Note: the PDK is modified. The flow below ran on IHP SG13G2 with a modified .lib file, in which the cells' delays, pin capacitances and power were randomly rescaled. The results are therefore not those of the original IHP SG13G2. The other PDK files (.lef, .gds, wire RC) are unchanged.

File: src/rtl/req_arbiter_8.sv
// req_arbiter_8: edge-captured sticky requests, round-robin pick, one-hot grant held under valid/ack.
module req_arbiter_8 (
    input  logic       clk,
    input  logic       rst_n,
    input  logic [7:0] req,
    input  logic       ack,
    input  logic       clr_ovf,
    output logic [7:0] grant,
    output logic       valid,
    output logic [7:0] pending,
    output logic       ovf
);
    typedef enum logic {IDLE, GRANT} state_t;
    state_t     state_q, state_d;
    logic [7:0] req_q, pending_q, pending_d, grant_q, grant_d, rise, clr_mask;
    logic       ovf_q, ovf_d;
    logic [2:0] ptr_q, ptr_d, gidx_q, gidx_d, win_idx, cand;
    // Scan from the farthest offset down so the nearest pending bit at/after ptr wins.
    always_comb begin
        win_idx = ptr_q;
        cand    = ptr_q;
        for (int k = 7; k >= 0; k--) begin
            cand = ptr_q + 3'(k);
            if (pending_q[cand]) win_idx = cand;
        end
    end
    always_comb begin
        rise      = req & ~req_q;
        clr_mask  = (state_q == GRANT && ack) ? grant_q : 8'h00;
        pending_d = (pending_q & ~clr_mask) | rise;
        ovf_d     = (|(rise & pending_q & ~clr_mask)) | (ovf_q & ~clr_ovf);
        state_d   = state_q;
        grant_d   = grant_q;
        ptr_d     = ptr_q;
        gidx_d    = gidx_q;
        if (state_q == IDLE) begin
            if (|pending_q) begin
                grant_d = 8'h01 << win_idx;
                gidx_d  = win_idx;
                state_d = GRANT;
            end
        end else if (ack) begin
            grant_d = 8'h00;
            ptr_d   = gidx_q + 3'd1;
            state_d = IDLE;
        end
    end
    always_ff @(posedge clk) begin
        req_q <= req;
        if (!rst_n) begin
            state_q   <= IDLE;
            pending_q <= 8'h00;
            grant_q   <= 8'h00;
            ovf_q     <= 1'b0;
            ptr_q     <= 3'd0;
            gidx_q    <= 3'd0;
        end else begin
            state_q   <= state_d;
            pending_q <= pending_d;
            grant_q   <= grant_d;
            ovf_q     <= ovf_d;
            ptr_q     <= ptr_d;
            gidx_q    <= gidx_d;
        end
    end
    assign grant   = grant_q;
    assign valid   = (state_q == GRANT);
    assign pending = pending_q;
    assign ovf     = ovf_q;
endmodule

File: config.mk
export PLATFORM = ihp-sg13g2
export DESIGN_NAME = req_arbiter_8
export DESIGN_NICKNAME = d
export VERILOG_FILES = /design/src/rtl/req_arbiter_8.sv
export SDC_FILE = /design/constraint.sdc
export NUM_CORES = 1
export LEC_CHECK = 0
export BUFFER_PORTS_ARGS = -buffer_cell sg13g2_buf_4
export CAP_MARGIN = 20
export CORE_MARGIN = 22
export CORE_UTILIZATION = 45
export CTS_CLUSTER_SIZE = 8
export DETAILED_ROUTE_END_ITERATION = 7
export LIB_FILES = /design/modified/sg13g2_stdcell_typ_1p20V_25C.lib
export PLACE_DENSITY = 0.65
export SYNTH_ARGS = -nofsm -noshare
export SYNTH_HDL_FRONTEND = slang
export SYNTH_SLANG_ARGS = --single-unit
File: constraint.sdc
create_clock -name clk -period 2.4 [get_ports clk]
set_input_delay 0.24 -clock clk [delete_from_list [all_inputs] [get_ports clk]]
set_output_delay 0.24 -clock clk [all_outputs]
set_load 0.02 [all_outputs]
File: ihp-sg13g2_excerpts/config.mk
# Excerpt of ihp-sg13g2/config.mk
# The design's config.mk overrides what is set with ?=.
export DONT_USE_CELLS += \
sg13g2_lgcp_1 \
sg13g2_sighold \
sg13g2_slgcp_1 \
sg13g2_dfrbp_2
export IO_PLACER_V ?= Metal2
export IO_PLACER_H ?= Metal3
export CORE_MARGIN ?= 17.5
export PLACE_DENSITY ?= 0.65
export MIN_ROUTING_LAYER    ?= Metal2
export MAX_ROUTING_LAYER    ?= Metal5
File: ihp-sg13g2_excerpts/tech.lef
# Excerpt of ihp-sg13g2/lef/sg13g2_tech.lef
LAYER Metal2
  TYPE ROUTING ;
  DIRECTION VERTICAL ;
  PITCH 0.48 ;
  WIDTH 0.20 ;
END Metal2
LAYER Metal3
  TYPE ROUTING ;
  DIRECTION HORIZONTAL ;
  PITCH 0.42 ;
  WIDTH 0.20 ;
END Metal3
LAYER Metal4
  TYPE ROUTING ;
  DIRECTION VERTICAL ;
  PITCH 0.48 ;
  WIDTH 0.20 ;
END Metal4
LAYER Metal5
  TYPE ROUTING ;
  DIRECTION HORIZONTAL ;
  PITCH 0.42 ;
  WIDTH 0.20 ;
END Metal5
# Excerpt of ihp-sg13g2/lef/sg13g2_stdcell.lef
SITE CoreSite
  CLASS CORE ;
  SIZE 0.48 BY 3.78 ;
END CoreSite
File: ihp-sg13g2_excerpts/setRC.tcl
# Excerpt of ihp-sg13g2/setRC.tcl
# Resistance in kohm and capacitance in pF, per um of wire. Final timing uses extracted values instead.
set_layer_rc -layer Metal2 -resistance 2.53519E-03 -capacitance 1.69121E-04
set_layer_rc -layer Metal3 -resistance 1.54329E-03 -capacitance 1.82832E-04
set_layer_rc -layer Metal4 -resistance 6.31424E-04 -capacitance 1.66454E-04
set_layer_rc -layer Metal5 -resistance 6.84051E-04 -capacitance 8.57431E-05
set_wire_rc -signal -resistance 2.07259E-03 -capacitance 1.73072E-04
set_wire_rc -clock -resistance 2.48603E-03 -capacitance 1.44812E-04
File: ihp-sg13g2_excerpts/modified/cells.lib
/* modified .lib (not the original values) */
/* An excerpt, not the whole library; the values are the modified ones that the flow read. It holds,
   for a selection of cell families, the type with the most instances after synthesis (run 1). Some
   cells of the worst setup path after synthesis (run 1) are included. Delay tables are given for
   some arcs of that path, cut to the rows and columns near its slews and loads. Where several
   tables fit an arc's edges, the slowest sets its delay; tables that set no delay on this path are
   left out. The other tables are samples, cut to their first index points. Everything else is left
   out. */
/* /design/modified/sg13g2_stdcell_typ_1p20V_25C.lib (modified) */
library (sg13g2_stdcell_typ_1p20V_25C) {
  delay_model : table_lookup;
  capacitive_load_unit (1,pf);
  leakage_power_unit : "1pW";
  time_unit : "1ns";
  voltage_unit : "1V";
  nom_voltage : 1.2;
  power_lut_template (POWER_7x7ds1) {
    variable_1 : input_transition_time;
    variable_2 : total_output_net_capacitance;
  }
  lu_table_template (TIMING_DELAY_7x7ds1) {
    variable_1 : input_net_transition;
    variable_2 : total_output_net_capacitance;
  }
  power_lut_template (passive_POWER_7x1ds1) {
    variable_1 : input_transition_time;
  }
  cell (sg13g2_a21oi_1) {
    area : 9.072;
    cell_leakage_power : 73.2653;
    pin (Y) {
      direction : "output";
      function : "!((A1*A2)+B1)";
    }
    pin (A1) {
      direction : "input";
      capacitance : 0.00355643;
    }
    pin (A2) {
      direction : "input";
      capacitance : 0.0035984;
    }
    pin (B1) {
      direction : "input";
      capacitance : 0.00339638;
    }
  }
  cell (sg13g2_a221oi_1) {
    area : 14.5152;
    pin (Y) {
      direction : "output";
      function : "!((A1*A2)+(B1*B2)+C1)";
      timing () {
        related_pin : "A1";
        timing_sense : negative_unate;
        timing_type : combinational;
        when : "(A2 * B1 * !B2 * !C1)";
        cell_rise (TIMING_DELAY_7x7ds1) {
          index_1 ("0.0186, 0.0966");
          index_2 ("0.001, 0.0234, 0.039");
          values ( \
            "0.123876, 0.356526, 0.516108", \
            "0.156759, 0.391848, 0.551827" \
          );
        }
      }
    }
    pin (A1) {
      direction : "input";
      capacitance : 0.00350053;
    }
    pin (A2) {
      direction : "input";
      capacitance : 0.00354291;
    }
    pin (B1) {
      direction : "input";
      capacitance : 0.00345095;
    }
    pin (B2) {
      direction : "input";
      capacitance : 0.0035643;
    }
    pin (C1) {
      direction : "input";
      capacitance : 0.00336996;
    }
  }
  cell (sg13g2_and2_1) {
    area : 9.072;
    cell_leakage_power : 107.336;
    pin (X) {
      direction : "output";
      function : "(A*B)";
      timing () {
        related_pin : "A";
        timing_sense : positive_unate;
        timing_type : combinational;
        cell_rise (TIMING_DELAY_7x7ds1) {
          index_1 ("0.0186, 0.0966");
          index_2 ("0.001, 0.0234, 0.039");
          values ( \
            "0.0848608, 0.172905, 0.228845", \
            "0.126064, 0.215354, 0.271196" \
          );
        }
      }
    }
    pin (A) {
      direction : "input";
      capacitance : 0.00251713;
    }
    pin (B) {
      direction : "input";
      capacitance : 0.00251076;
    }
  }
  cell (sg13g2_buf_2) {
    area : 9.072;
    cell_leakage_power : 167.021;
    pin (X) {
      direction : "output";
      function : "A";
      timing () {
        related_pin : "A";
        timing_sense : positive_unate;
        timing_type : combinational;
        cell_rise (TIMING_DELAY_7x7ds1) {
          index_1 ("0.0966, 0.174");
          index_2 ("0.001, 0.0468, 0.078");
          values ( \
            "0.139328, 0.245437, 0.310576", \
            "0.175422, 0.283739, 0.348977" \
          );
        }
      }
    }
    pin (A) {
      direction : "input";
      capacitance : 0.00332646;
    }
  }
  cell (sg13g2_dfrbpq_1) {
    area : 48.9888;
    cell_leakage_power : 444.149;
    pin (Q) {
      direction : "output";
      function : "IQ";
      timing () {
        related_pin : "CLK";
        timing_sense : non_unate;
        timing_type : rising_edge;
        cell_rise (TIMING_DELAY_7x7ds1) {
          index_1 ("0.0186, 0.0966, 0.174");
          index_2 ("0.0234, 0.039");
          values ( \
            "0.217125, 0.259575", \
            "0.254508, 0.297071", \
            "0.279545, 0.322098" \
          );
        }
      }
    }
    pin (CLK) {
      direction : "input";
      capacitance : 0.00379446;
      internal_power () {
        rise_power (passive_POWER_7x1ds1) {
          index_1 ("0.0186, 0.0966");
          values ( \
            "0.0108259, 0.0104473" \
          );
        }
      }
    }
    pin (D) {
      direction : "input";
      capacitance : 0.00194488;
    }
    pin (RESET_B) {
      direction : "input";
      capacitance : 0.00696872;
    }
    ff (IQ,IQN) {
      clear : "RESET_B'";
      clocked_on : "CLK";
      next_state : "D";
    }
  }
  cell (sg13g2_inv_1) {
    area : 5.4432;
    cell_leakage_power : 37.1719;
    pin (Y) {
      direction : "output";
      function : "!(A)";
      timing () {
        related_pin : "A";
        timing_sense : negative_unate;
        timing_type : combinational;
        cell_rise (TIMING_DELAY_7x7ds1) {
          index_1 ("0.0186, 0.0966");
          index_2 ("0.001, 0.0234, 0.039");
          values ( \
            "0.0267341, 0.110366, 0.166578", \
            "0.0517834, 0.165593, 0.224045" \
          );
        }
      }
    }
    pin (A) {
      direction : "input";
      capacitance : 0.00341227;
    }
  }
  cell (sg13g2_mux4_1) {
    area : 38.1024;
    cell_leakage_power : 251.087;
    pin (X) {
      direction : "output";
      function : "(A0*(!S0*!S1))+(A1*(S0*!S1))+(A2*(!S0*S1))+(A3*(S0*S1))";
      timing () {
        related_pin : "A0";
        timing_sense : positive_unate;
        timing_type : combinational;
        cell_rise (TIMING_DELAY_7x7ds1) {
          index_1 ("0.0186, 0.0966, 0.174");
          index_2 ("0.001, 0.0234");
          values ( \
            "0.137493, 0.217175", \
            "0.170446, 0.250263", \
            "0.198003, 0.278768" \
          );
        }
      }
      internal_power () {
        related_pin : "S1";
        rise_power (POWER_7x7ds1) {
          index_1 ("0.0186, 0.0966, 0.174");
          index_2 ("0.001, 0.0234, 0.039");
          values ( \
            "0.00520553, 0.00541497, 0.00544696", \
            "0.00541091, 0.00566459, 0.00568125", \
            "0.00560127, 0.00579314, 0.00584354" \
          );
        }
      }
    }
    pin (A0) {
      direction : "input";
      capacitance : 0.00258763;
    }
    pin (A1) {
      direction : "input";
      capacitance : 0.00256656;
    }
    pin (A2) {
      direction : "input";
      capacitance : 0.00258638;
    }
    pin (A3) {
      direction : "input";
      capacitance : 0.00264381;
    }
    pin (S0) {
      direction : "input";
      capacitance : 0.00767137;
    }
    pin (S1) {
      direction : "input";
      capacitance : 0.00466679;
    }
  }
  cell (sg13g2_nand2_1) {
    area : 7.2576;
    cell_leakage_power : 88.5577;
    pin (Y) {
      direction : "output";
      function : "!(A*B)";
    }
    pin (A) {
      direction : "input";
      capacitance : 0.00279935;
    }
    pin (B) {
      direction : "input";
      capacitance : 0.00288878;
    }
  }
  cell (sg13g2_nand3_1) {
    area : 9.072;
    pin (Y) {
      direction : "output";
      function : "!(A*B*C)";
      timing () {
        related_pin : "B";
        timing_sense : negative_unate;
        timing_type : combinational;
        cell_fall (TIMING_DELAY_7x7ds1) {
          index_1 ("0.0186, 0.0966");
          index_2 ("0.001, 0.0234");
          values ( \
            "0.046917, 0.166006", \
            "0.0697848, 0.196297" \
          );
        }
      }
    }
    pin (A) {
      direction : "input";
      capacitance : 0.00279338;
    }
    pin (B) {
      direction : "input";
      capacitance : 0.00291921;
    }
    pin (C) {
      direction : "input";
      capacitance : 0.00288979;
    }
  }
  cell (sg13g2_nor2_1) {
    area : 7.2576;
    cell_leakage_power : 87.0697;
    pin (Y) {
      direction : "output";
      function : "!(A+B)";
    }
    pin (A) {
      direction : "input";
      capacitance : 0.00328393;
    }
    pin (B) {
      direction : "input";
      capacitance : 0.00315258;
    }
  }
  cell (sg13g2_nor2b_1) {
    area : 9.072;
    pin (Y) {
      direction : "output";
      function : "!(A+!B_N)";
      timing () {
        related_pin : "A";
        timing_sense : negative_unate;
        timing_type : combinational;
        cell_fall (TIMING_DELAY_7x7ds1) {
          index_1 ("0.0186, 0.0966, 0.174");
          index_2 ("0.001, 0.0234");
          values ( \
            "0.0229581, 0.0773981", \
            "0.0452332, 0.125777", \
            "0.0572054, 0.161858" \
          );
        }
      }
    }
    pin (A) {
      direction : "input";
      capacitance : 0.00315736;
    }
    pin (B_N) {
      direction : "input";
      capacitance : 0.0024472;
    }
  }
  cell (sg13g2_o21ai_1) {
    area : 9.072;
    cell_leakage_power : 105.111;
    pin (Y) {
      direction : "output";
      function : "!((A1+A2)*B1)";
      timing () {
        related_pin : "A2";
        timing_sense : negative_unate;
        timing_type : combinational;
        cell_fall (TIMING_DELAY_7x7ds1) {
          index_1 ("0.0186, 0.0966, 0.174");
          index_2 ("0.001, 0.0234");
          values ( \
            "0.038536, 0.131", \
            "0.0613143, 0.165366", \
            "0.0737659, 0.193699" \
          );
        }
      }
      internal_power () {
        related_pin : "B1";
        rise_power (POWER_7x7ds1) {
          index_1 ("0.0186, 0.0966");
          index_2 ("0.001, 0.0234, 0.039");
          values ( \
            "0.00117378, 0.00152972, 0.00152444", \
            "0.00106748, 0.00136613, 0.00139314" \
          );
        }
      }
    }
    pin (A1) {
      direction : "input";
      capacitance : 0.00340527;
    }
    pin (A2) {
      direction : "input";
      capacitance : 0.00337401;
    }
    pin (B1) {
      direction : "input";
      capacitance : 0.00324173;
    }
  }
  cell (sg13g2_or2_1) {
    area : 9.072;
    cell_leakage_power : 80.4265;
    pin (X) {
      direction : "output";
      function : "(A+B)";
    }
    pin (A) {
      direction : "input";
      capacitance : 0.00234531;
    }
    pin (B) {
      direction : "input";
      capacitance : 0.00218226;
    }
  }
  cell (sg13g2_or4_1) {
    area : 14.5152;
    pin (X) {
      direction : "output";
      function : "(A+B+C+D)";
      timing () {
        related_pin : "B";
        timing_sense : positive_unate;
        timing_type : combinational;
        cell_fall (TIMING_DELAY_7x7ds1) {
          index_1 ("0.0186, 0.0966");
          index_2 ("0.001, 0.0234, 0.039");
          values ( \
            "0.233909, 0.346053, 0.399249", \
            "0.268128, 0.380474, 0.433903" \
          );
        }
      }
    }
    pin (A) {
      direction : "input";
      capacitance : 0.00245846;
    }
    pin (B) {
      direction : "input";
      capacitance : 0.00237229;
    }
    pin (C) {
      direction : "input";
      capacitance : 0.00234117;
    }
    pin (D) {
      direction : "input";
      capacitance : 0.00226318;
    }
  }
  cell (sg13g2_tiehi) {
    area : 7.2576;
    cell_leakage_power : 44.1302;
    pin (L_HI) {
      direction : "output";
      function : "1";
    }
  }
  cell (sg13g2_xnor2_1) {
    area : 14.5152;
    cell_leakage_power : 116.86;
    pin (Y) {
      direction : "output";
      function : "!(A^B)";
      timing () {
        related_pin : "A";
        timing_sense : non_unate;
        timing_type : combinational;
        cell_rise (TIMING_DELAY_7x7ds1) {
          index_1 ("0.0186, 0.0966");
          index_2 ("0.001, 0.0234, 0.039");
          values ( \
            "0.0630995, 0.216241, 0.320563", \
            "0.0950478, 0.253556, 0.3583" \
          );
        }
      }
    }
    pin (A) {
      direction : "input";
      capacitance : 0.00652128;
    }
    pin (B) {
      direction : "input";
      capacitance : 0.00590244;
    }
  }
}
(results with the modified .lib)
# After elaboration in Yosys (flattened, before gate mapping)
# Cells that the tools add are included.
# totals
ff_bits	32
in_bits	12
output_inout_bits	18
elab_cells	74
# classes
addsub	8
magnitude_cmp	8
n_eq_ne	1
n_shift	1
n_mux	31
bitwise	11
reduce_logical	7
# ops
cell	count
8-bit AND	4
3-bit by 4-bit less-than comparator with 1-bit output (second input constant)	8
8-bit 2-to-1 mux	4
1-bit binary-select mux with 3-bit select	8
3-bit 2-to-1 mux	8
8-bit inverter	2
8-bit OR reduction	2
3-bit adder (second input constant)	4
1-bit 2-to-1 mux	11
8-bit bitwise OR	1
1-bit by 3-bit left shift with 8-bit output (first input constant)	1
3-bit by 1-bit adder with 3-bit output (second input constant)	2
3-bit by 2-bit adder with 3-bit output (second input constant)	2
2-bit AND reduction	3
2-bit != test (second input constant)	1
1-bit inverter	2
2-bit nonzero test	1
1-bit AND	1
1-bit logical AND	1
1-bit bitwise OR	1

# Longest topological paths before layout
# Gate-level depths: netlist (run 1).
# logic_depth
ltp_word	14
depth_mapped	11
ltp_nobuf	8

# Least setup slack after synthesis (run 1)
# Ideal clock, no wire load.
# synth_path
kind	register to register
from	register pending_q[7], in the netlist pending[7]
to	register grant_q[2], in the netlist grant[2]
setup_ns	0.122
arrival_ns	1.564
required_ns	2.278
setup_slack_ns	0.714
path_stages_with_launch	10
n_path_buf	1
cell_sequence	dfrbpq_1 buf_2 mux4_1 nor2b_1 or4_1 nand2b_1 nand3_1 a221oi_1 or2_1 o21ai_1
# synth_between
elab_chain_cells	13
# synth_lines
element	line_no	text
start: declaration	15	logic [7:0] req_q, pending_q, pending_d, grant_q, grant_d, rise, clr_mask;
start signal: assignment	59	pending_q <= pending_d;
1-bit binary-select mux with 3-bit select	24	if (pending_q[cand]) win_idx = cand;
1-bit 2-to-1 mux (not written as such)	24	
3-bit 2-to-1 mux (8 in a row)	24	
1-bit by 3-bit left shift with 8-bit output	38	grant_d = 8'h01 << win_idx;
8-bit 2-to-1 mux	37	if (|pending_q) begin
8-bit 2-to-1 mux	36	if (state_q == IDLE) begin
end signal: assignment	60	grant_q <= grant_d;
end: declaration	15	
# Several ways; a longest one is shown, not always the timed one. The select of a mux whose other input is x is not followed.
# A chain may end at the register's enable or synchronous reset.

# Worst setup path after layout (run 1)
# layout_path
from	register ptr_q[1]
to	register grant_q[0], in the netlist grant[0]
# layout_between
elab_chain_cells	14
# layout_lines
element	line_no	text
start: declaration	17	logic [2:0] ptr_q, ptr_d, gidx_q, gidx_d, win_idx, cand;
start signal: assignment	62	ptr_q <= ptr_d;
3-bit adder	23	cand = ptr_q + 3'(k);
1-bit binary-select mux with 3-bit select	24	
1-bit 2-to-1 mux (not written as such)	24	
3-bit 2-to-1 mux (7 in a row)	24	
3-bit 2-to-1 mux (*)	24	
1-bit by 3-bit left shift with 8-bit output (*)	38	
8-bit 2-to-1 mux (*)	37	
8-bit 2-to-1 mux (*)	36	
# Every way passes the cells marked *; elsewhere a longest branch is shown, timed or not. The select of a mux whose other input is x is not followed.

# Cells and area after synthesis (run 1), for the excerpt's cell types
# synth_cells_by_type
lib_cell	count	area_um2
dfrbpq_1	32	1567.6
o21ai_1	32	290.3
a21oi_1	23	208.7
nor2_1	22	159.7
nand2_1	18	130.6
inv_1	17	92.5
mux4_1	12	457.2
nor2b_1	11	99.8
or2_1	7	63.5
a221oi_1	6	87.1
buf_2	6	54.4
nand3_1	5	45.4
xnor2_1	3	43.5
and2_1	3	27.2
or4_1	1	14.5
tiehi	1	7.3
types not in the excerpt (15)	51	604.2
total	250	3953.5

# Cell delays on the worst setup path before layout (run 1)
# Ideal clock, no wire load.
# synth_launch
kind	register to register
launch_clock_arrival_ns	0.0000
# synth_path_arcs
lib_cell	pins	edge_in_out	in_slew_ns	fanout	load_cap_pF	arc_delay_ns	t_out_ns
dfrbpq_1	CLK->Q	rise->rise	0.0000	4	0.0286	0.2223	0.2223
buf_2	A->X	rise->rise	0.1214	10	0.0292	0.2166	0.4389
mux4_1	A0->X	rise->rise	0.1074	3	0.0090	0.2028	0.6416
nor2b_1	A->Y	rise->fall	0.0587	1	0.0023	0.0385	0.6801
or4_1	B->X	fall->fall	0.0242	1	0.0028	0.2455	0.9256
nand2b_1	B->Y	fall->rise	0.0536	1	0.0030	0.0391	0.9646
nand3_1	B->Y	rise->fall	0.0298	1	0.0035	0.0638	1.0284
a221oi_1	A1->Y	fall->rise	0.0536	5	0.0140	0.2738	1.3022
or2_1	A->X	rise->rise	0.2797	2	0.0071	0.2062	1.5085
o21ai_1	A2->Y	rise->fall	0.0609	1	0.0020	0.0551	1.5636
# synth_path_end
arrival_ns	1.5636
required_ns	2.2776
setup_slack_ns	0.7141

(results with the modified .lib)
==> run metrics, run 1 <==
outcome completed; Mean Syn Cell Area 15.8 sq um; Cell Area, Placed 4610 sq um; n_diodes 0; Synth Cell Area 3950 sq um; Worst Clk Skew 4.30 ps; RSZ-0062 raised after global routing false; row cnt 24; Max Slew Vio Count 0; DRC Markers 0; fin crit share 89.7%; dpl cells 323; CTS tree built; flop2flop setup slack 250 ps; Worst Path Arrival 2400 ps; first-pass GRT wire length 12.6 mm; GRT Max-Usage Layer Metal2; Metal3 usage 9.29%; IR Drop Worst-Case VDD 0.00139 V; R2R Path Start ptr_q[1]; Core Footprint 8490 sq um; Initial Util 46.6%; die height 138 um; GR Util Metal4 0%; TNS Setup 0 ps; Sink Count 32; Gate Count Post-Synth 250; final instance area 4870 sq um; Multi-input gate area 2040 sq um; crit path to grant[0]; vias 1975; Rel. slew slack 83.6%; Hold WC Path Type in2reg; antenna violations before repair 0; simple-gate share of the synthesized area 21.3%; mux contribution to synthesized area 12.5%; CP max FO 8; clk slew on worst S/H paths 60 ps; GR Util Metal2 14.7%; IO Port Bufs 29; fillcell total 492; Die Wd 138 um; cells on worst reg2reg path 11; #FFs+latches synth 32; Synth warnings 1; router iterations before antenna repair 4; Final Critical Period 2150 ps; share of the yosys chip area belonging to registers 39.7%; pwr dens 263 nW/um^2; share of cells above drive strength 1 12.9%; Setup CP Type reg2reg; Final Hold Vio Count 0; CP Launch Point ptr_q[1]; Post-CTS Resized 0; DR WL/cell 23.5 um; number of I/O pins 30; GRT Total Usage 5.84%; vias in the first global route 2001; die area 19000 sq um; CP max stage delay 310 ps; Final Non-Filler Cells 340; Register Area 1570 sq um; final WL 7.99 mm; total CTS buffers 9; hold slack final 75.2 ps; cells along the critical path buf_8, buf_1, buf_2, nand2b_1, a21oi_1, a221oi_1, o21ai_1, a221oi_1, nor3_2, or2_1, o21ai_1; max-fanout violation count 0; Clock Tree Root buf_4; main combinational cell family by area after synthesis simple AND/OR/NAND/NOR gates; H-tree levels 3; LEAKAGE 194 nW; FF-to-FF End grant[0]; XOR/XNOR share of the synthesized area 1.84%; routability congestion estimate from global placement 0.502; Setup crit end kind flip-flop; Final #Nets 354; Slew @ Worst Pin 410 ps; leading cell type in the layout, fill and taps excluded buf_4; global route overflow 0; highest clock rate 0.465 GHz; DPL Wire Length 6.17 mm; pin count of the biggest net entering global routing 9; post-synth cell types 31; max-cap viol count 0; starting DRC count in detailed routing 121; most frequent cells in the layout 38 x buf_4, 32 x o21ai_1, 32 x dfrbpq_1, 32 x tiehi, 27 x buf_1; Startpoint Class flip-flop; n_taps 0; drt via density 5.81; fin util 57.4%; Compound-Gate Fraction of Synth Area 16.1%; Worst Path Required 2650 ps; Slowest cell on crit path dfrbpq_1; hold path depth 3; Clock Latency Late Sink 370 ps; Layout area overhead 23.3%; Final setup violation count 0; CTS Buffer Depth 2; post-route ant nets 0
worst min path at each step:
stage / slack [ps] / to / startpoint
6_report: 80 / valid / rst_n
5_1_grt: 50 / valid / rst_n
4_1_cts: 70 / valid / rst_n
3_5_place_dp: 290 / grant[5] / grant[5]
3_3_place_gp: 290 / grant[1] / grant[1]
2_1_floorplan: 270 / req_q[0] / req[0]
metrics by stage:
step           power, mW  worst slack [ps]
5_1_grt             1.34               105
6_report            1.28               247
3_3_place_gp        1.06               277
4_1_cts             1.29               247
2_1_floorplan      0.980               714
3_5_place_dp        1.06               267
power breakdown:
| part | switching (mW) | internal (mW) |
|---|---|---|
| Combinational | 0.161 | 0.110 |
| Clock | 0.149 | 0.0806 |
| Sequential | 0.0327 | 0.749 |
| Total | 0.342 | 0.940 |
layer usage:
layer,part of all wire [%],up-vias,routed length (um)
Metal4,1.8,3,147
Metal1,-,1051,-
Metal3,44,40,3520
Metal2,54,881,4320
Metal5,0.088,-,7
sequential cells by signal (all words and copies together) (netlist names):
signal   flops
gidx_q       3
grant        8
ovf          1
pending      8
ptr_q        3
req_q        8
valid        1
layout make-up:
type,count,share of cell area [%]
Inverter,18,2.05
Multi-Input combinational cell,181,42.0
Timing Repair Buffer,68,16.4
Clock buffer,9,2.68
Tie cell,32,4.77
Sequential cell,32,32.2
critical path, delay by kind of cell, from the launching register on:
| family | cells | cell delay (ps) |
|---|---|---|
| simple gates | 3 | 380 |
| flops | 1 | 310 |
| buf+inv | 3 | 670 |
| compound gates | 5 | 660 |
cells by family (layout without fill, tap and decap cells):
logic type,Yosys count,in the layout
xor gates and xnor gates,5,5
AOI/OAI and AO/OA,65,65
buffers and inverters,36,95
DFF,32,32
muxes,14,14
other,1,32
and+or+nand+nor,97,97
synth_stat cells, drive strengths merged:
library cell  count  area [sq um]
buf              18           234
dfrbpq           32          1570
nor4              3          32.7
a21oi            23           209
nor2             22           160
nand3b            4          50.8
mux2              2          36.3
mux4             12           457
nand3             5          45.4
a221oi            6          87.1
nand2            18           131
o21ai            32           290
and2              3          27.2
nor3              5          52.6
xor2              2          29.0
a22oi             1          10.8
or4               1          14.5
nor2b            11          99.8
nand2b           17           154
xnor2             3          43.5
or2               7          63.5
tiehi             1          7.26
or3               1          12.7
a21o              3          38.1
inv              18          99.8
timing repair:
item                                   CTS  global route
hold buffers                             8             0
endpoints found under the hold margin    8             0
setup buffers                            0             0
(Power assumes the default switching activity.)
==> run 2, diff against run 1 <==
- CORE_UTILIZATION: 45 -> 35
- PLACE_DENSITY: 0.65 -> unset
(results with the modified .lib)
==> run metrics, run 2 (same netlist as run 1, synthesis figures left out) <==
flop2flop setup slack 240 ps (about the same); Setup crit end kind flip-flop; Startpoint Class flip-flop; clk slew on worst S/H paths 70 ps (about the same); Sink Count 32 (unchanged); GRT Total Usage 5.15% (-0.69 points); LEAKAGE 306 nW (+58%); antenna violations before repair 0 (unchanged); most frequent cells in the layout 39 x buf_4, 33 x buf_1, 32 x o21ai_1, 32 x dfrbpq_1, 32 x tiehi; Post-CTS Resized 0 (unchanged); dpl cells 328 (+1.5%); Worst Clk Skew 14.7 ps (+10.4 ps); Final Hold Vio Count 0 (unchanged); highest clock rate 0.463 GHz (-0.25%); starting DRC count in detailed routing 90 (-26%); Worst Path Required 2670 ps (+20 ps); drt via density 5.90 (+1.5%); leading cell type in the layout, fill and taps excluded buf_4; FF-to-FF End grant[0]; Initial Util 36.5% (-10 points); Core Footprint 10800 sq um (+27%); CP max FO 6 (-2); n_diodes 0 (unchanged); pwr dens 264 nW/um^2 (+0.42%); first-pass GRT wire length 12.8 mm (+0.85%); row cnt 27 (+13%); total CTS buffers 9 (unchanged); number of I/O pins 30 (unchanged); Hold Path Origin rst_n; Rel. slew slack 80.4% (-3.2 points); IR Drop Worst-Case VDD 0.00218 V (+57%); Slew @ Worst Pin 491 ps (+81.0 ps); Pwr Total 1.29 mW (+0.95%); CTS Buffer Depth 2 (unchanged); R2R Path Start ptr_q[1]; Final Non-Filler Cells 345 (+1.5%); WHS Endpoint valid; n_taps 0 (unchanged); fin crit share 89.9% (+0.23 points); Final setup violation count 0 (unchanged); IO Port Bufs 29 (unchanged); Hold WC Path Type in2reg; RSZ-0062 raised after global routing false; die height 150 um (+9.1%); vias in the first global route 2070 (+3.4%); max-cap viol count 0 (unchanged); H-tree levels 3 (unchanged); Worst Path Arrival 2430 ps (+30 ps); pin count of the biggest net entering global routing 9 (unchanged); max-fanout violation count 0 (unchanged); Final Critical Period 2160 ps (+5.49 ps); DPL Wire Length 6.58 mm (+6.6%); CTS tree built; Final #Nets 359 (+1.4%); outcome completed; share of cells above drive strength 1 12.5% (-0.48 points); Die Wd 150 um (+9.1%); DR WL/cell 24.1 um (+2.5%); DRC Markers 0 (unchanged); vias 2034 (+3.0%); routability congestion estimate from global placement 0.520 (+3.5%); die area 22600 sq um (+19%); Clock Tree Root buf_4; Setup CP Type reg2reg; global route overflow 0 (unchanged); router iterations before antenna repair 4 (unchanged); TNS Setup 0 ps (unchanged); Layout area overhead 23.9%; final WL 8.32 mm (+4.0%); cells on worst reg2reg path 10 (-1); hold path depth 3 (unchanged); Max Slew Vio Count 0 (unchanged); post-route ant nets 0 (unchanged); Clock Latency Late Sink 390 ps (+20 ps)
-- run 2: changes by cell type in the layout (fill, tap and decap cells not counted), sizes merged --
cell,delta
buf,+5
-- run 2: where the power goes --
| part | internal [mW] | switching (mW) |
|---|---|---|
| combinational | 0.110 | 0.168 |
| clock | 0.0806 | 0.154 |
| sequential | 0.749 | 0.0320 |
| total | 0.940 | 0.354 |
-- run 2: cell type report --
cell class              count  area [sq um]
multi-input cells         181          2040
inverters                  18          99.8
tie cells                  32           232
flip-flops and latches     32          1570
fillers                   661          5930
repair buffers             73           824
clock buffers               9           131
-- run 2: worst max-delay path by stage --
| stage | start | endpoint | cells after the start |
|---|---|---|---|
| 3_3_place_gp | ptr_q[1] | grant[0] | 10 |
| 4_1_cts | ptr_q[1] | grant[0] | 10 |
| 2_1_floorplan | pending[7] | grant[2] | 9 |
| 3_5_place_dp | ptr_q[1] | grant[0] | 10 |
| 6_report | ptr_q[1] | grant[0] | 10 |
| 5_1_grt | ptr_q[1] | grant[0] | 10 |
-- run 2: critical path: stages, from the launching register on --
cell	delay, ps
dfrbpq_1	230
buf_1	250
buf_1	230
nand3b_1	100
a21oi_1	80
or4_1	260
nand2b_1	40
nand3_1	80
a221oi_1	450
or2_1	260
o21ai_1	60
-- run 2: routing by layer --
metal	wire length [um]	share of wire [%]	GRT usage [%]	up-vias
Metal1	-	-	-	1060
Metal2	4100	49	12.4	917
Metal3	3950	48	8.67	57
Metal4	262	3.2	0	0
Metal5	0	0	0	-
-- run 2: per-stage QoR --
step | cell area [sq um] | util (%) | hold slack, ps | setup slack, ps
final | 4900 | 45.2 | 65.7 | 242
after global routing | 4900 | 45.2 | 41.0 | 109
after CTS | 4900 | 45.2 | 48.9 | 278
after detailed placement | 4640 | 42.8 | 297 | 314
after global placement | 4640 | 42.8 | 292 | 368
after floorplan | 4180 | - | 272 | 714
-- run 2: repair_timing --
item                      in CTS  in global routing
setup buffers                  0                  0
hold buffers                   8                  0
hold endpoints to repair       8                  0
==> run 3, diff against run 2 <==
- CELL_PAD_IN_SITES_DETAIL_PLACEMENT: unset -> 1
- CELL_PAD_IN_SITES_GLOBAL_PLACEMENT: unset -> 2
- PLACE_DENSITY_LB_ADDON: unset -> 0.1
(results with the modified .lib)
==> run metrics, run 3 (same netlist as run 1, synthesis figures left out) <==
register share of total power 60.8% (+0.5 points); Die Wd 150 um (unchanged); routability congestion estimate from global placement 0.486 (-6.5%); IO Port Bufs 29 (unchanged); DPL Wire Length 7.14 mm (+8.5%); vias in the first global route 2156 (+4.2%); Final Critical Period 2180 ps (+21.5 ps); Routed Metal4 length 61 um (-77%); CTS Buffer Depth 2 (unchanged); vias 1979 (-2.7%); cells along the critical path buf_4, mux4_1, nor2b_1, or3_1, o21ai_1, nand3_1, a221oi_1, or2_1, o21ai_1; starting DRC count in detailed routing 92 (+2.2%); Clock Latency Late Sink 380 ps (about the same); Slowest cell on crit path a221oi_1; global route overflow 0 (unchanged); Post-CTS Setup Bufs 0 (unchanged); Core Footprint 10800 sq um (unchanged); LEAKAGE 282 nW (-7.6%); clk slew on worst S/H paths 60 ps (about the same); Setup CP Type reg2reg; GRT Total Usage 5.80% (+0.65 points); die area 22600 sq um (unchanged); post-route ant nets 0 (unchanged); Worst Clk Skew 6.99 ps (-7.74 ps); hold path depth 3 (unchanged); Final Hold Vio Count 0 (unchanged); Cell Area, Placed 4600 sq um (-0.74%); Initial Util 36.5% (unchanged); Setup crit end kind flip-flop; WHS Endpoint valid; DRC Markers 0 (unchanged); first-pass GRT wire length 14.3 mm (+12%); final instance area 4860 sq um (-0.70%); Worst Path Required 2660 ps (about the same); Hold WC Path Type in2reg; share of cells above drive strength 1 13.0% (+0.55 points); IR Drop Worst-Case VDD 0.00212 V (-3.1%); highest clock rate 0.459 GHz (-0.99%); die height 150 um (unchanged); Rel. slew slack 78.2% (-2.2 points); wl on Metal2 4.63 mm (+13%); RSZ-0062 raised after global routing false; n_diodes 0 (unchanged); CP max stage delay 480 ps (+30 ps); pwr dens 265 nW/um^2 (+0.38%); H-tree levels 3 (unchanged); fin util 44.9% (-0.32 points); n_taps 0 (unchanged); net switching power 0.350 mW (-1.2%); CTS tree built; Final setup violation count 0 (unchanged); number of I/O pins 30 (unchanged); Final #Nets 352 (-1.9%); antenna violations before repair 0 (unchanged); CP max FO 7 (+1); switch share 27.1% (-0.24 points); WL Metal3 4.23 mm (+7.1%); cells on worst reg2reg path 9 (-1); most frequent cells in the layout 39 x buf_4, 32 x o21ai_1, 32 x dfrbpq_1, 32 x tiehi, 25 x buf_1; top layer in use Metal4; flop2flop setup slack 220 ps (-20 ps); Slew @ Worst Pin 546 ps (+55.2 ps); Hold Path Origin rst_n; pin count of the biggest net entering global routing 9 (unchanged); total CTS buffers 9 (unchanged); R2R Path Start ptr_q[1]; drt via density 5.86 (-0.69%); router iterations before antenna repair 4 (unchanged); Startpoint Class flip-flop; fillcell total 793 (+20%); internal power 0.940 mW (about the same); Sink Count 32 (unchanged); row cnt 27 (unchanged); max-fanout violation count 0 (unchanged); final WL 8.92 mm (+7.3%); Worst Path Arrival 2440 ps (about the same); Clock Tree Root buf_4; max-cap viol count 0 (unchanged); fin crit share 90.8% (+0.90 points); TNS Setup 0 ps (unchanged); crit-path leading delay family compound AO/OA/AOI/OAI gates; FF-to-FF End grant[0]; DR WL/cell 26.4 um (+9.5%); Final Non-Filler Cells 338 (-2.0%); Layout area overhead 23.0%; hold slack final 79.7 ps (+14.0 ps); outcome completed; Max Slew Vio Count 0 (unchanged); critical path's most frequent cell o21ai_1; leading cell type in the layout, fill and taps excluded buf_4; dpl cells 321 (-2.1%); clock power share 17.7% (-0.5 points); Combinational Power Share 21.5% (about the same); Critical path buffers and inverters 1 (-1)
==> run 3: cell count changes in the layout (fill, tap and decap cells not counted) <==
| cell | change |
|---|---|
| buf_8 | +1 |
| buf_1 | -8 |
==> run 3: layout make-up <==
type	count	area, sq um	share of cell area (%)
inverter	18	99.8	2.05
clock buffer	9	131	2.69
tie	32	232	4.77
multi-input combinational	181	2040	42.0
timing repair buffer	66	789	16.2
sequential	32	1570	32.2
==> run 3: worst max path at each step <==
stage,startpoint,endpoint,slack [ps],depth (start not counted)
after floorplan,pending[7],grant[2],710,9
after global placement,ptr_q[1],grant[2],230,9
after detailed placement,ptr_q[1],grant[0],170,9
after CTS,ptr_q[1],grant[0],140,9
after global routing,ptr_q[2],grant[0],30,9
final,ptr_q[1],grant[0],220,9
==> run 3: power by group through the flow <==
stage / Sequential (mW) / Combinational, mW / Clock [mW]
2_1_floorplan: 0.792 / 0.188 / 0
3_3_place_gp: 0.796 / 0.272 / 0
3_5_place_dp: 0.797 / 0.274 / 0
4_1_cts: 0.784 / 0.282 / 0.239
5_1_grt: 0.787 / 0.314 / 0.260
6_report: 0.784 / 0.277 / 0.229
==> run 3: worst reg2reg max path: cells and delay by family, from the launching register on <==
family,cells,stage delay [ps]
compound gates,3,610
simple gates,4,610
flops,1,290
buf+inv,1,290
mux,1,270
==> run 3: layer usage <==
layer | track usage, % | vias to the layer above
Metal5 | 0 | -
Metal4 | 0 | 0
Metal3 | 9.73 | 10
Metal2 | 14.0 | 921
Metal1 | - | 1048
==> run 3: what timing repair did <==
item,in CTS,in global routing
hold endpoints to repair,8,0
gates resized for setup,0,0
hold buffers,8,0
==> run 3: stage by stage <==
stage	total power [mW]	setup slack (ps)
3_3_place_gp	1.07	225
3_5_place_dp	1.07	170
2_1_floorplan	0.980	714
6_report	1.29	220
5_1_grt	1.36	26.5
4_1_cts	1.30	143
